**src/rtl/inst_fetch.sv**
```systemverilog
// Instruction-fetch stage: owns the PC, issues one-cycle-latency reads to the
// instruction cache and buffers returned words in a 2-entry skid FIFO for decode.
module inst_fetch #(
  parameter int                 ADDR_W   = 5,
  parameter int                 DATA_W   = 32,
  parameter logic [ADDR_W-1:0]  RESET_PC = '0
) (
  input  logic              CLOCK_50,
  input  logic              RSTN_N,
  output logic              imem_req,
  output logic [ADDR_W-1:0] imem_addr,
  input  logic [DATA_W-1:0] imem_rdata,
  input  logic              redirect_valid,
  input  logic [ADDR_W-1:0] redirect_pc,
  input  logic              id_ready,
  output logic              if_valid,
  output logic [DATA_W-1:0] if_inst,
  output logic [ADDR_W-1:0] if_pc
);

  typedef struct packed {
    logic [ADDR_W-1:0] pc;
    logic [DATA_W-1:0] inst;
  } entry_t;

  logic [ADDR_W-1:0] pc_q, pc_d;
  logic [ADDR_W-1:0] tag_q, tag_d;
  logic              in_flight_q, in_flight_d;
  logic [1:0]        count_q, count_d;
  entry_t            fifo_q [2];
  entry_t            fifo_d [2];

  logic       pop, push, issue;
  logic [2:0] occupancy;
  logic [1:0] cnt;

  always_comb begin
    // NOTE: every combinational output gets a default first so no path leaves it
    // unassigned; otherwise synthesis infers a latch.
    pc_d        = pc_q;
    tag_d       = tag_q;
    in_flight_d = in_flight_q;
    count_d     = count_q;
    fifo_d      = fifo_q;
    cnt         = count_q;

    pop       = (count_q != 2'd0) & id_ready & ~redirect_valid;
    push      = in_flight_q & ~redirect_valid;
    occupancy = {1'b0, count_q} + {2'b00, in_flight_q} - {2'b00, pop};
    issue     = redirect_valid | (occupancy < 3'd2);

    if (redirect_valid) begin
      // Wrong-path words in the FIFO and the returning response are dropped.
      count_d     = 2'd0;
      pc_d        = redirect_pc + ADDR_W'(1);
      tag_d       = redirect_pc;
      in_flight_d = 1'b1;
    end else begin
      // Shift out the head first, then write the response behind what remains.
      if (pop) begin
        fifo_d[0] = fifo_q[1];
        cnt       = cnt - 2'd1;
      end
      if (push) begin
        if (cnt == 2'd0) fifo_d[0] = '{pc: tag_q, inst: imem_rdata};
        else             fifo_d[1] = '{pc: tag_q, inst: imem_rdata};
        cnt = cnt + 2'd1;
      end
      count_d     = cnt;
      in_flight_d = issue;
      if (issue) begin
        tag_d = pc_q;
        pc_d  = pc_q + ADDR_W'(1);
      end
    end
  end

  // Outputs are forced quiet while reset is held, even if redirect is asserted.
  assign imem_req  = RSTN_N & issue;
  assign imem_addr = (RSTN_N & redirect_valid) ? redirect_pc : pc_q;
  assign if_valid  = (count_q != 2'd0);
  assign if_inst   = if_valid ? fifo_q[0].inst : '0;
  assign if_pc     = if_valid ? fifo_q[0].pc   : '0;

  always_ff @(posedge CLOCK_50 or negedge RSTN_N) begin
    if (!RSTN_N) begin
      pc_q        <= RESET_PC;
      tag_q       <= '0;
      in_flight_q <= 1'b0;
      count_q     <= 2'd0;
      // NOTE: the two FIFO slots are tiny, so they are reset too; this keeps
      // if_inst/if_pc free of X even though count already masks them.
      fifo_q[0]   <= '0;
      fifo_q[1]   <= '0;
    end else begin
      // NOTE: state registers use non-blocking assignment so every flop samples
      // the pre-edge values, independent of statement order.
      pc_q        <= pc_d;
      tag_q       <= tag_d;
      in_flight_q <= in_flight_d;
      count_q     <= count_d;
      fifo_q      <= fifo_d;
    end
  end

endmodule
```
**config.mk**
```make
export PLATFORM = asap7
export DESIGN_NAME = inst_fetch
export DESIGN_NICKNAME = d
export VERILOG_FILES = /design/src/rtl/inst_fetch.sv
export SDC_FILE = /design/constraint.sdc
export NUM_CORES = 1
export LEC_CHECK = 0
export BUFFER_PORTS_ARGS = -buffer_cell BUFx2_ASAP7_75t_R
export CAP_MARGIN = 20
export CORE_UTILIZATION = 55
export CORNER = TC
export CTS_BUF_LIST = BUFx8_ASAP7_75t_R
export DETAILED_ROUTE_END_ITERATION = 8
export GPL_TIMING_DRIVEN = 1
export PLACE_DENSITY = 0.81
export SLEW_MARGIN = 20
export SYNTH_ARGS = -nofsm -noshare
export SYNTH_HDL_FRONTEND = slang
export SYNTH_SLANG_ARGS = --single-unit
```
**constraint.sdc**
```tcl
# times in ps, capacitances in fF
create_clock -name CLOCK_50 -period 420 [get_ports CLOCK_50]
set_input_delay 84 -clock CLOCK_50 [delete_from_list [all_inputs] [get_ports CLOCK_50]]
set_output_delay 84 -clock CLOCK_50 [all_outputs]
set_load 5 [all_outputs]
```
==> results.yml, run 1 <==
drt:
  drtAntennaViolNets: 0
  drc: 0
  num_vias: 5167
  drt_iter0_drc: 117
  finalWirelength_mm: 1.447
  drtPass1Iterations: 4
  via_per_inst: 7.267
  detail_route.wl_per_cell_um: 2.035
timing:
  setup_tns_ps: 0
  final-max-slew-violation-count: 0
  hold_violations: 0
  fin_crit_sh_pct: 90.92
  fin_crit_ps: 381.9
  finClkSkew_ps: 2.819
  setup_violations: 0
  timing.fmax_mhz: 2619
  rsz0062_at_grt: "false"
  worstMarginPinSlew_ps: 173.1
  slew_headroom_pct: 45.91
synth:
  yosysTopAreaCell: "DFFASRHQNx1"
  ys_seq_elements: 87
  avgSynthCellArea_um2: 0.1495
  yosysSeqAreaShare_pct: 46.65
  yosys_most_used_dff: "DFFASRHQNx1"
  yosys_warnings: 1
  yosysMostFrequentCell: "DFFASRHQNx1"
  ys_top_cells_by_count: "DFFASRHQNx1 (87), NOR2x1 (75), AOI21x1 (47)"
  syn_area_um2: 70.70
  ys_async_sr_fraction_pct: 100.0
  netlist.area_leader.share_pct: 46.65
  synth_cell_type_count: 28
  syn_inst: 473
  synthTopCellsByArea: "DFFASRHQNx1 (47%), NOR2x1 (9.3%), AOI21x1 (7.8%)"
power_and_ir_drop:
  totalPowerFinal_uw: 855.6
  p_leak_nw: 52.44
  peakVddDrop_mv: 6.695
  power.density_nw_per_um2: 10430
critical_path:
  start_kind: "flop"
  crit_family: "buffers and inverters"
  cpPeakStageDelay_ps: 79
  crit_path_cell_trace: "AND2x4 > BUFx3 > NOR2x1 > BUFx2"
  path_buf_inv: 2
  path_class: "reg -> out"
  cp.arrival_ps: 298
  critPathCaptureType: "output port"
  worst_ep_required_time_ps: 336
  slowest_stage: "DFFASRHQNx1"
  path_max_fanout: 21
die:
  dieHeight_um: 13.34
  initial_core_util_pct: 56.59
  fp.coreArea_um2: 124.9
  ios: 85
  die_w_um: 13.34
  fp.dieArea_um2: 177.9
  rows: 41
clock_tree:
  clk_pin_slew_ps: 17
  cts_tree: "built"
  postCtsSetupBuffers: 0
  cts_hold_buf: 0
  numCtsBuffers: 9
  insertion_delay_ps: 54
  cts-root-buf: "BUFx8"
  cts_resized: 0
  cts_sinks: 87
  cts_htree_levels: 3
  cts_buffer_depth: 2
run:
  cap_viol_max_count: 0
final_layout:
  post-route-util_pct: 65.68
  fillerInstances: 674
  final_cells: 711
  fin_nets: 665
  layout-drive-gt1-share_pct: 27.98
  syn_to_final_growth_pct: 16.07
  seq_area_um2: 32.98
  multi_input_area_um2: 32.70
  diodes: 0
placed_design:
  hpwl_mm: 1.004
  gp_congestion: 0.5313
  placed_cells: 695
  place.port_buffers: 84
global_route:
  grtUsageTotal_pct: 10.13
  grt_pass1_wl_mm: 2.332
  grt-ovfl-total: 0
  grt_max_degree: 85
  grt_pass1_vias: 4764
outcome:
  outcome: "complete, no violations"
hold_path:
  worstHoldPathType: "in -> async"
registers in the layout (all words and copies together), names as in the netlist:
register     cells
count_q          2
in_flight_q      1
pc_q             5
fifo_q          74
tag_q            5
final timing paths:
check | from | end | slack (ps) | cells past startpoint
max reg2reg | count_q[1] | fifo_q[50] | 101 | 5
max | count_q[1] | if_inst[10] | 38 | 4
min in group CLOCK_50 | imem_rdata[23] | fifo_q[23] | 51 | 2
max in group asynchronous | RSTN_N | fifo_q[49] | 299 | 2
min reg2reg | fifo_q[35] | fifo_q[35] | 56 | 1
min | RSTN_N | tag_q[4] | 22 | 1
routing by layer:
metal,routed length [um],global-route usage (%)
M3,728,20.62
M7,0,0
M5,61,3.641
M6,0,0
M2,480,22.60
M4,176,3.021
power by group:
group	total (mW)	switching (mW)	internal, mW
Clock	0.162	0.0845	0.0771
Combinational	0.310	0.167	0.143
Sequential	0.384	0.0635	0.321
Total	0.856	0.315	0.541
placed cells by master (no fill, tap or decap):
cell type | netlist | final
OA21x2 | 16 | 16
AO22x1 | 1 | 1
BUFx8 | 0 | 9
OAI21x1 | 4 | 4
NAND2x1 | 10 | 10
OR3x1 | 4 | 4
OAI22x1 | 1 | 1
AOI211x1 | 2 | 2
BUFx6f | 8 | 6
XNOR2x1 | 1 | 1
XNOR2x2 | 4 | 4
OA33x2 | 1 | 1
INVx1 | 6 | 9
AOI21x1 | 47 | 47
INVx4 | 0 | 1
NOR3x1 | 1 | 1
INVx2 | 1 | 4
AO21x1 | 46 | 46
AND2x4 | 1 | 1
NOR2x1 | 75 | 75
AND2x2 | 6 | 6
BUFx3 | 10 | 11
OA211x2 | 4 | 4
AND4x1 | 37 | 37
AND3x1 | 41 | 41
AO21x2 | 30 | 30
TIEHIx1 | 1 | 87
DFFASRHQNx1 | 87 | 87
BUFx2 | 25 | 83
area by class of cell:
cell class	count	share of cell area, %
inverters	7	0.3909
flip-flops and latches	87	40.19
clock inverters	7	0.4797
clock buffers	9	1.919
multi-input cells	332	39.85
repair buffers	100	9.613
tie cells	87	4.638
well taps	82	2.914
worst register-to-register path, stage by stage (launching register included):
cell,delay (ps)
DFFASRHQNx1,81
AND2x4,51
OR3x1,76
BUFx6f,48
AOI21x1,23
AO21x2,23
through the flow:
| stage | hold WS (ps) | setup slack, ps | area [um^2] |
|---|---|---|---|
| 5_1_grt | 19.92 | 25.00 | 82.06 |
| 3_3_place_gp | 56.62 | 68.93 | 80.09 |
| 2_1_floorplan | 55.09 | 115.3 | 74.46 |
| 4_1_cts | 22.73 | 36.75 | 82.06 |
| 3_5_place_dp | 56.95 | 66.77 | 80.09 |
| 6_report | 22.24 | 38.12 | 82.06 |
logic make-up (layout without fill, tap and decap cells):
logic type	after synthesis	after routing	synth area share, %
and+or+nand+nor	175	175	22.60
AOI/OAI and AO/OA	152	152	22.50
DFF	87	87	46.65
buffers and inverters	53	123	7.032
xor gates and xnor gates	5	5	1.155
other	1	87	0.06187
(Power assumes the default switching activity.)
==> run 2: changes to the inputs <==
==> constraint.sdc (replaced) <==
# times in ps, capacitances in fF
create_clock -name CLOCK_50 -period 420 [get_ports CLOCK_50]
set_input_delay 21 -clock CLOCK_50 [delete_from_list [all_inputs] [get_ports CLOCK_50]]
set_output_delay 21 -clock CLOCK_50 [all_outputs]
set_load 5 [all_outputs]
==> run 2 against run 1 <==
Compared with the run above:
- non-clock buffer count increased by 34
- clock skew increased by 0.50 ps
- first-iteration DRC count decreased by 6.0%
- sequential share of layout area decreased by 1.2 points
- global-route usage decreased by 0.23 points
- critical path type unchanged
- largest cell class unchanged
==> results.yml, run 2 (synthesis gave the netlist of run 1 again) <==
clock_tree:
  numCtsBuffers: 9
  postCtsSetupBuffers: 0
  cts_buffer_depth: 2
  insertion_delay_ps: 54
  cts-root-buf: "BUFx8"
  cts_hold_buf: 37
  cts_htree_levels: 3
  clk_pin_slew_ps: 18
  cts_resized: 0
  cts_tree: "built"
  cts_sinks: 87
final_layout:
  final_cells: 745
  largest_reg_flops: 74
  final_cell_mix: "BUFx2 (120), DFFASRHQNx1 (87), TIEHIx1 (87)"
  fin_nets: 699
  top_register: "fifo_q"
  reg.largest.list: "fifo_q: 74 flops, pc_q: 5 flops, tag_q: 5 flops"
  layout-drive-gt1-share_pct: 32.13
  syn_to_final_growth_pct: 19.53
  final_design_area_no_fill_um2: 84.51
  layout_commonest_cell: "BUFx2"
  diodes: 0
global_route:
  grt-ovfl-total: 0
  grt_pass1_vias: 4807
  grt_max_degree: 74
  grtUsageTotal_pct: 9.904
  grt_pass1_wl_mm: 2.311
timing:
  final-max-slew-violation-count: 0
  fin_crit_sh_pct: 81.63
  worstMarginPinSlew_ps: 215.5
  rsz0062_at_grt: "false"
  finClkSkew_ps: 3.314
  hold_violations: 0
  setup_tns_ps: 0
  setup_violations: 0
  timing.fmax_mhz: 2917
  fin_crit_ps: 342.8
  slew_headroom_pct: 32.66
die:
  rows: 41
  fp.coreArea_um2: 124.9
  die_w_um: 13.34
  fp.dieArea_um2: 177.9
  dieHeight_um: 13.34
  ios: 85
  initial_core_util_pct: 56.59
power_and_ir_drop:
  power.density_nw_per_um2: 10280
  totalPowerFinal_uw: 868.4
  peakVddDrop_mv: 5.571
  p_leak_nw: 54.55
critical_path:
  critPathLaunch: "count_q[0]"
  regToRegStartpoint: "count_q[0]"
  crit_path_cell_trace: "AND2x4 > BUFx3 > NOR2x1 > BUFx2"
  rr_worst_depth: 5
  crit_end: "if_pc[2]"
  critPathCaptureType: "output port"
  path_class: "reg -> out"
  slowest_stage: "DFFASRHQNx1"
  start_kind: "flop"
  worst_ep_required_time_ps: 399
  path_max_fanout: 37
  cp.arrival_ps: 322
  r2r-end: "fifo_q[63]"
  rrSetupSlack_ps: 107
  cpPeakStageDelay_ps: 93
run:
  cap_viol_max_count: 0
drt:
  via_per_inst: 6.984
  finalWirelength_mm: 1.429
  drtAntennaViolNets: 0
  detail_route.wl_per_cell_um: 1.918
  drtPass1Iterations: 3
  drc: 0
  num_vias: 5203
  drt_iter0_drc: 110
hold_path:
  hp-start: "redirect_valid"
  holdPathStages: 2
  worstHoldPathType: "in -> reg"
placed_design:
  hpwl_um: 949.5
  placed_cell_area_um2: 79.65
  gp_congestion: 0.5305
  placed_cells: 692
  place.port_buffers: 84
outcome:
  outcome: "complete, no violations"
## run 2: critical path: cells and delay by family, from the launching register on
| kind | cells | cell delay [ps] |
|---|---|---|
| buffers and inverters | 2 | 109 |
| AND/OR/NAND/NOR | 2 | 63 |
| flip-flops | 1 | 93 |
## run 2: how the worst min path moves through the flow
stage                 endpoint  slack (ps)
finish              count_q[1]           3
global route         fifo_q[8]           2
CTS                 count_q[1]           2
detailed placement  fifo_q[73]          27
global placement    fifo_q[73]          27
floorplan           count_q[0]        -0.2
## run 2: routing by layer
layer / wire (um) / global-route usage [%] / share of wire (%) / vias to the layer above
M6: 0 / 0 / 0 / 0
M3: 722 / 20.64 / 51 / 389
M2: 484 / 22.27 / 34 / 2825
M4: 173 / 2.663 / 12 / 56
M7: 0 / 0 / 0 / -
M1: - / - / - / 1933
M5: 48 / 3.061 / 3.4 / 0
## run 2: through the flow
step	worst slack (ps)	util [%]	hold slack (ps)
2_1_floorplan	182.1	-	-0.1627
3_3_place_gp	121.3	63.75	27.17
3_5_place_dp	117.0	63.75	27.25
4_1_cts	75.94	67.64	1.998
5_1_grt	62.79	67.64	2.335
6_report	77.16	67.64	3.312
## run 2: layout make-up
class / instances / area [um^2]
tap: 82 / 2.391
sequential: 87 / 32.98
timing repair buffer: 134 / 10.15
tie: 87 / 3.805
clock buffer: 9 / 1.575
fill: 656 / 40.43
inverter: 7 / 0.3208
multi-input combinational: 332 / 32.70
clock inverter: 7 / 0.5832
## run 2: power breakdown
group          switching (mW)  internal (mW)  leakage (nW)  total [mW]
clock network          0.0912         0.0806          2.81       0.172
registers              0.0640          0.320          15.3       0.385
logic                   0.166          0.146          36.4       0.312
==> run 3: changes to the inputs <==
- clock period: 420 -> 325 ps (I/O delays scaled with it)
==> run 3 against run 2 <==
Compared with the run above:
- the run now ends with negative hold slack unresolved
- clock power up 36%
- register-to-register slack lost 75 ps
- routed wire length increased by 4.0%
- clock skew about the same
- sequential cell count is the same
- cell count up 2.3%
- clock-buffer cell count grew 2
- combinational power grew 31%
- critical path type unchanged
- critical endpoint is now if_inst[31]
- largest cell class unchanged
==> results.yml, run 3 (synthesis gave the netlist of run 1 again) <==
power_and_ir_drop:
  p_leak_nw: 56.09
  peakVddDrop_mv: 7.467
  totalPowerFinal_mw: 1.140
  power.density_nw_per_um2: 13250
placed_design:
  gp_congestion: 0.5325
  placed_cell_area_um2: 79.88
  place.port_buffers: 84
  hpwl_um: 964.3
  placed_cells: 694
drt:
  via_per_inst: 6.995
  num_vias: 5330
  drc: 0
  finalWirelength_mm: 1.486
  drtPass1Iterations: 4
  drt_iter0_drc: 144
  drtAntennaViolNets: 0
  detail_route.wl_per_cell_um: 1.950
critical_path:
  rr_worst_depth: 5
  crit_path_cell_trace: "AND2x4 > BUFx4f > NOR2x1 > BUFx2"
  crit_cells: 4
  rrSetupSlack_ps: 31
  crit_family: "buffers and inverters"
  cp.arrival_ps: 290
  r2r-end: "fifo_q[46]"
  critPathLaunch: "count_q[1]"
  slowest_stage: "DFFASRHQNx1"
  cpPeakStageDelay_ps: 78
  regToRegStartpoint: "in_flight_q"
  path_buf_inv: 2
  start_kind: "flop"
  critPathCaptureType: "output port"
  worst_ep_required_time_ps: 309
  path_class: "reg -> out"
  path_max_fanout: 23
final_layout:
  reg.largest.list: "fifo_q: 74 flops, pc_q: 5 flops, tag_q: 5 flops"
  seq_area_um2: 32.98
  final_cell_mix: "BUFx2 (135), DFFASRHQNx1 (87), TIEHIx1 (87)"
  final_cells: 762
  top_register: "fifo_q"
  multi_input_area_um2: 32.70
  final_design_area_no_fill_um2: 86.02
  diodes: 0
  fillerInstances: 627
  largest_reg_flops: 74
  syn_to_final_growth_pct: 21.68
  layout_commonest_cell: "BUFx2"
  fin_nets: 716
  layout-drive-gt1-share_pct: 33.82
timing:
  setup_tns_ps: 0
  finClkSkew_ps: 3.312
  slew_headroom_pct: 52.82
  hold_slack_ps: -4.169
  fin_crit_ps: 306.0
  worstMarginPinSlew_ps: 151.0
  fin_crit_sh_pct: 94.14
  setup_violations: 0
  rsz0062_at_grt: "false"
  final-max-slew-violation-count: 0
  timing.fmax_mhz: 3268
  hold_violations: 8
hold_path:
  worstHoldPathType: "in -> async"
outcome:
  violations: "negative hold slack"
  outcome: "finished with violations"
die:
  initial_core_util_pct: 56.59
  dieHeight_um: 13.34
  rows: 41
  fp.dieArea_um2: 177.9
  ios: 85
  fp.coreArea_um2: 124.9
  die_w_um: 13.34
global_route:
  grt_pass1_vias: 5055
  grt_max_degree: 88
  grt-ovfl-total: 0
  grtUsageTotal_pct: 10.48
  grt_pass1_wl_mm: 2.449
clock_tree:
  insertion_delay_ps: 56
  clk_pin_slew_ps: 17
  cts_sinks: 87
  cts_tree: "built"
  cts-root-buf: "BUFx8"
  cts_htree_levels: 3
  numCtsBuffers: 9
  cts_buffer_depth: 2
run:
  cap_viol_max_count: 0
run 3: worst reg2reg max path: stages (launching register included):
cell and delay, ps:
DFFASRHQNx1 84, NOR2x1 26, BUFx3 54, NAND2x1 33
BUFx3 45, AO21x2 35
run 3: final cells by class:
class	count	area share [%]
flip-flops and latches	87	38.34
multi-input cells	332	38.02
repair buffers	151	13.37
tie cells	87	4.424
well taps	82	2.780
clock buffers	11	2.237
clock inverters	5	0.4407
inverters	7	0.3898
run 3: worst max-delay path by stage:
stage,end
5_1_grt,if_inst[10]
3_5_place_dp,fifo_q[45]
6_report,if_inst[31]
4_1_cts,if_valid
3_3_place_gp,fifo_q[40]
2_1_floorplan,fifo_q[63]
run 3: metal layers:
layer	GRT usage (%)	up-vias	wire, um	part of all wire, %
M7	0	-	0	0
M3	21.60	399	749	50
M5	3.618	0	59	4.0
M6	0	0	0	0
M4	3.110	63	181	12
M1	-	1967	-	-
M2	23.26	2901	496	33
run 3: power breakdown:
| group | switching (mW) | internal, mW |
|---|---|---|
| Sequential | 0.0814 | 0.414 |
| Clock | 0.113 | 0.121 |
| Combinational | 0.218 | 0.192 |
| Total | 0.413 | 0.726 |
run 3: repair_timing:
action,CTS,global route
endpoints found under the hold margin,68,6
resized for setup,0,3
hold buffers,46,6
endpoints found under the setup margin,0,17
setup buffers,0,0
run 3: stage by stage:
stage          util, %  setup WS (ps)  hold WS, ps
2_1_floorplan        -          90.44       -4.913
3_3_place_gp     63.94          40.47        42.29
3_5_place_dp     63.94          36.04        42.84
4_1_cts          68.47         0.6274       0.2481
5_1_grt          68.85          7.939      0.04493
6_report         68.85          19.04       -4.169
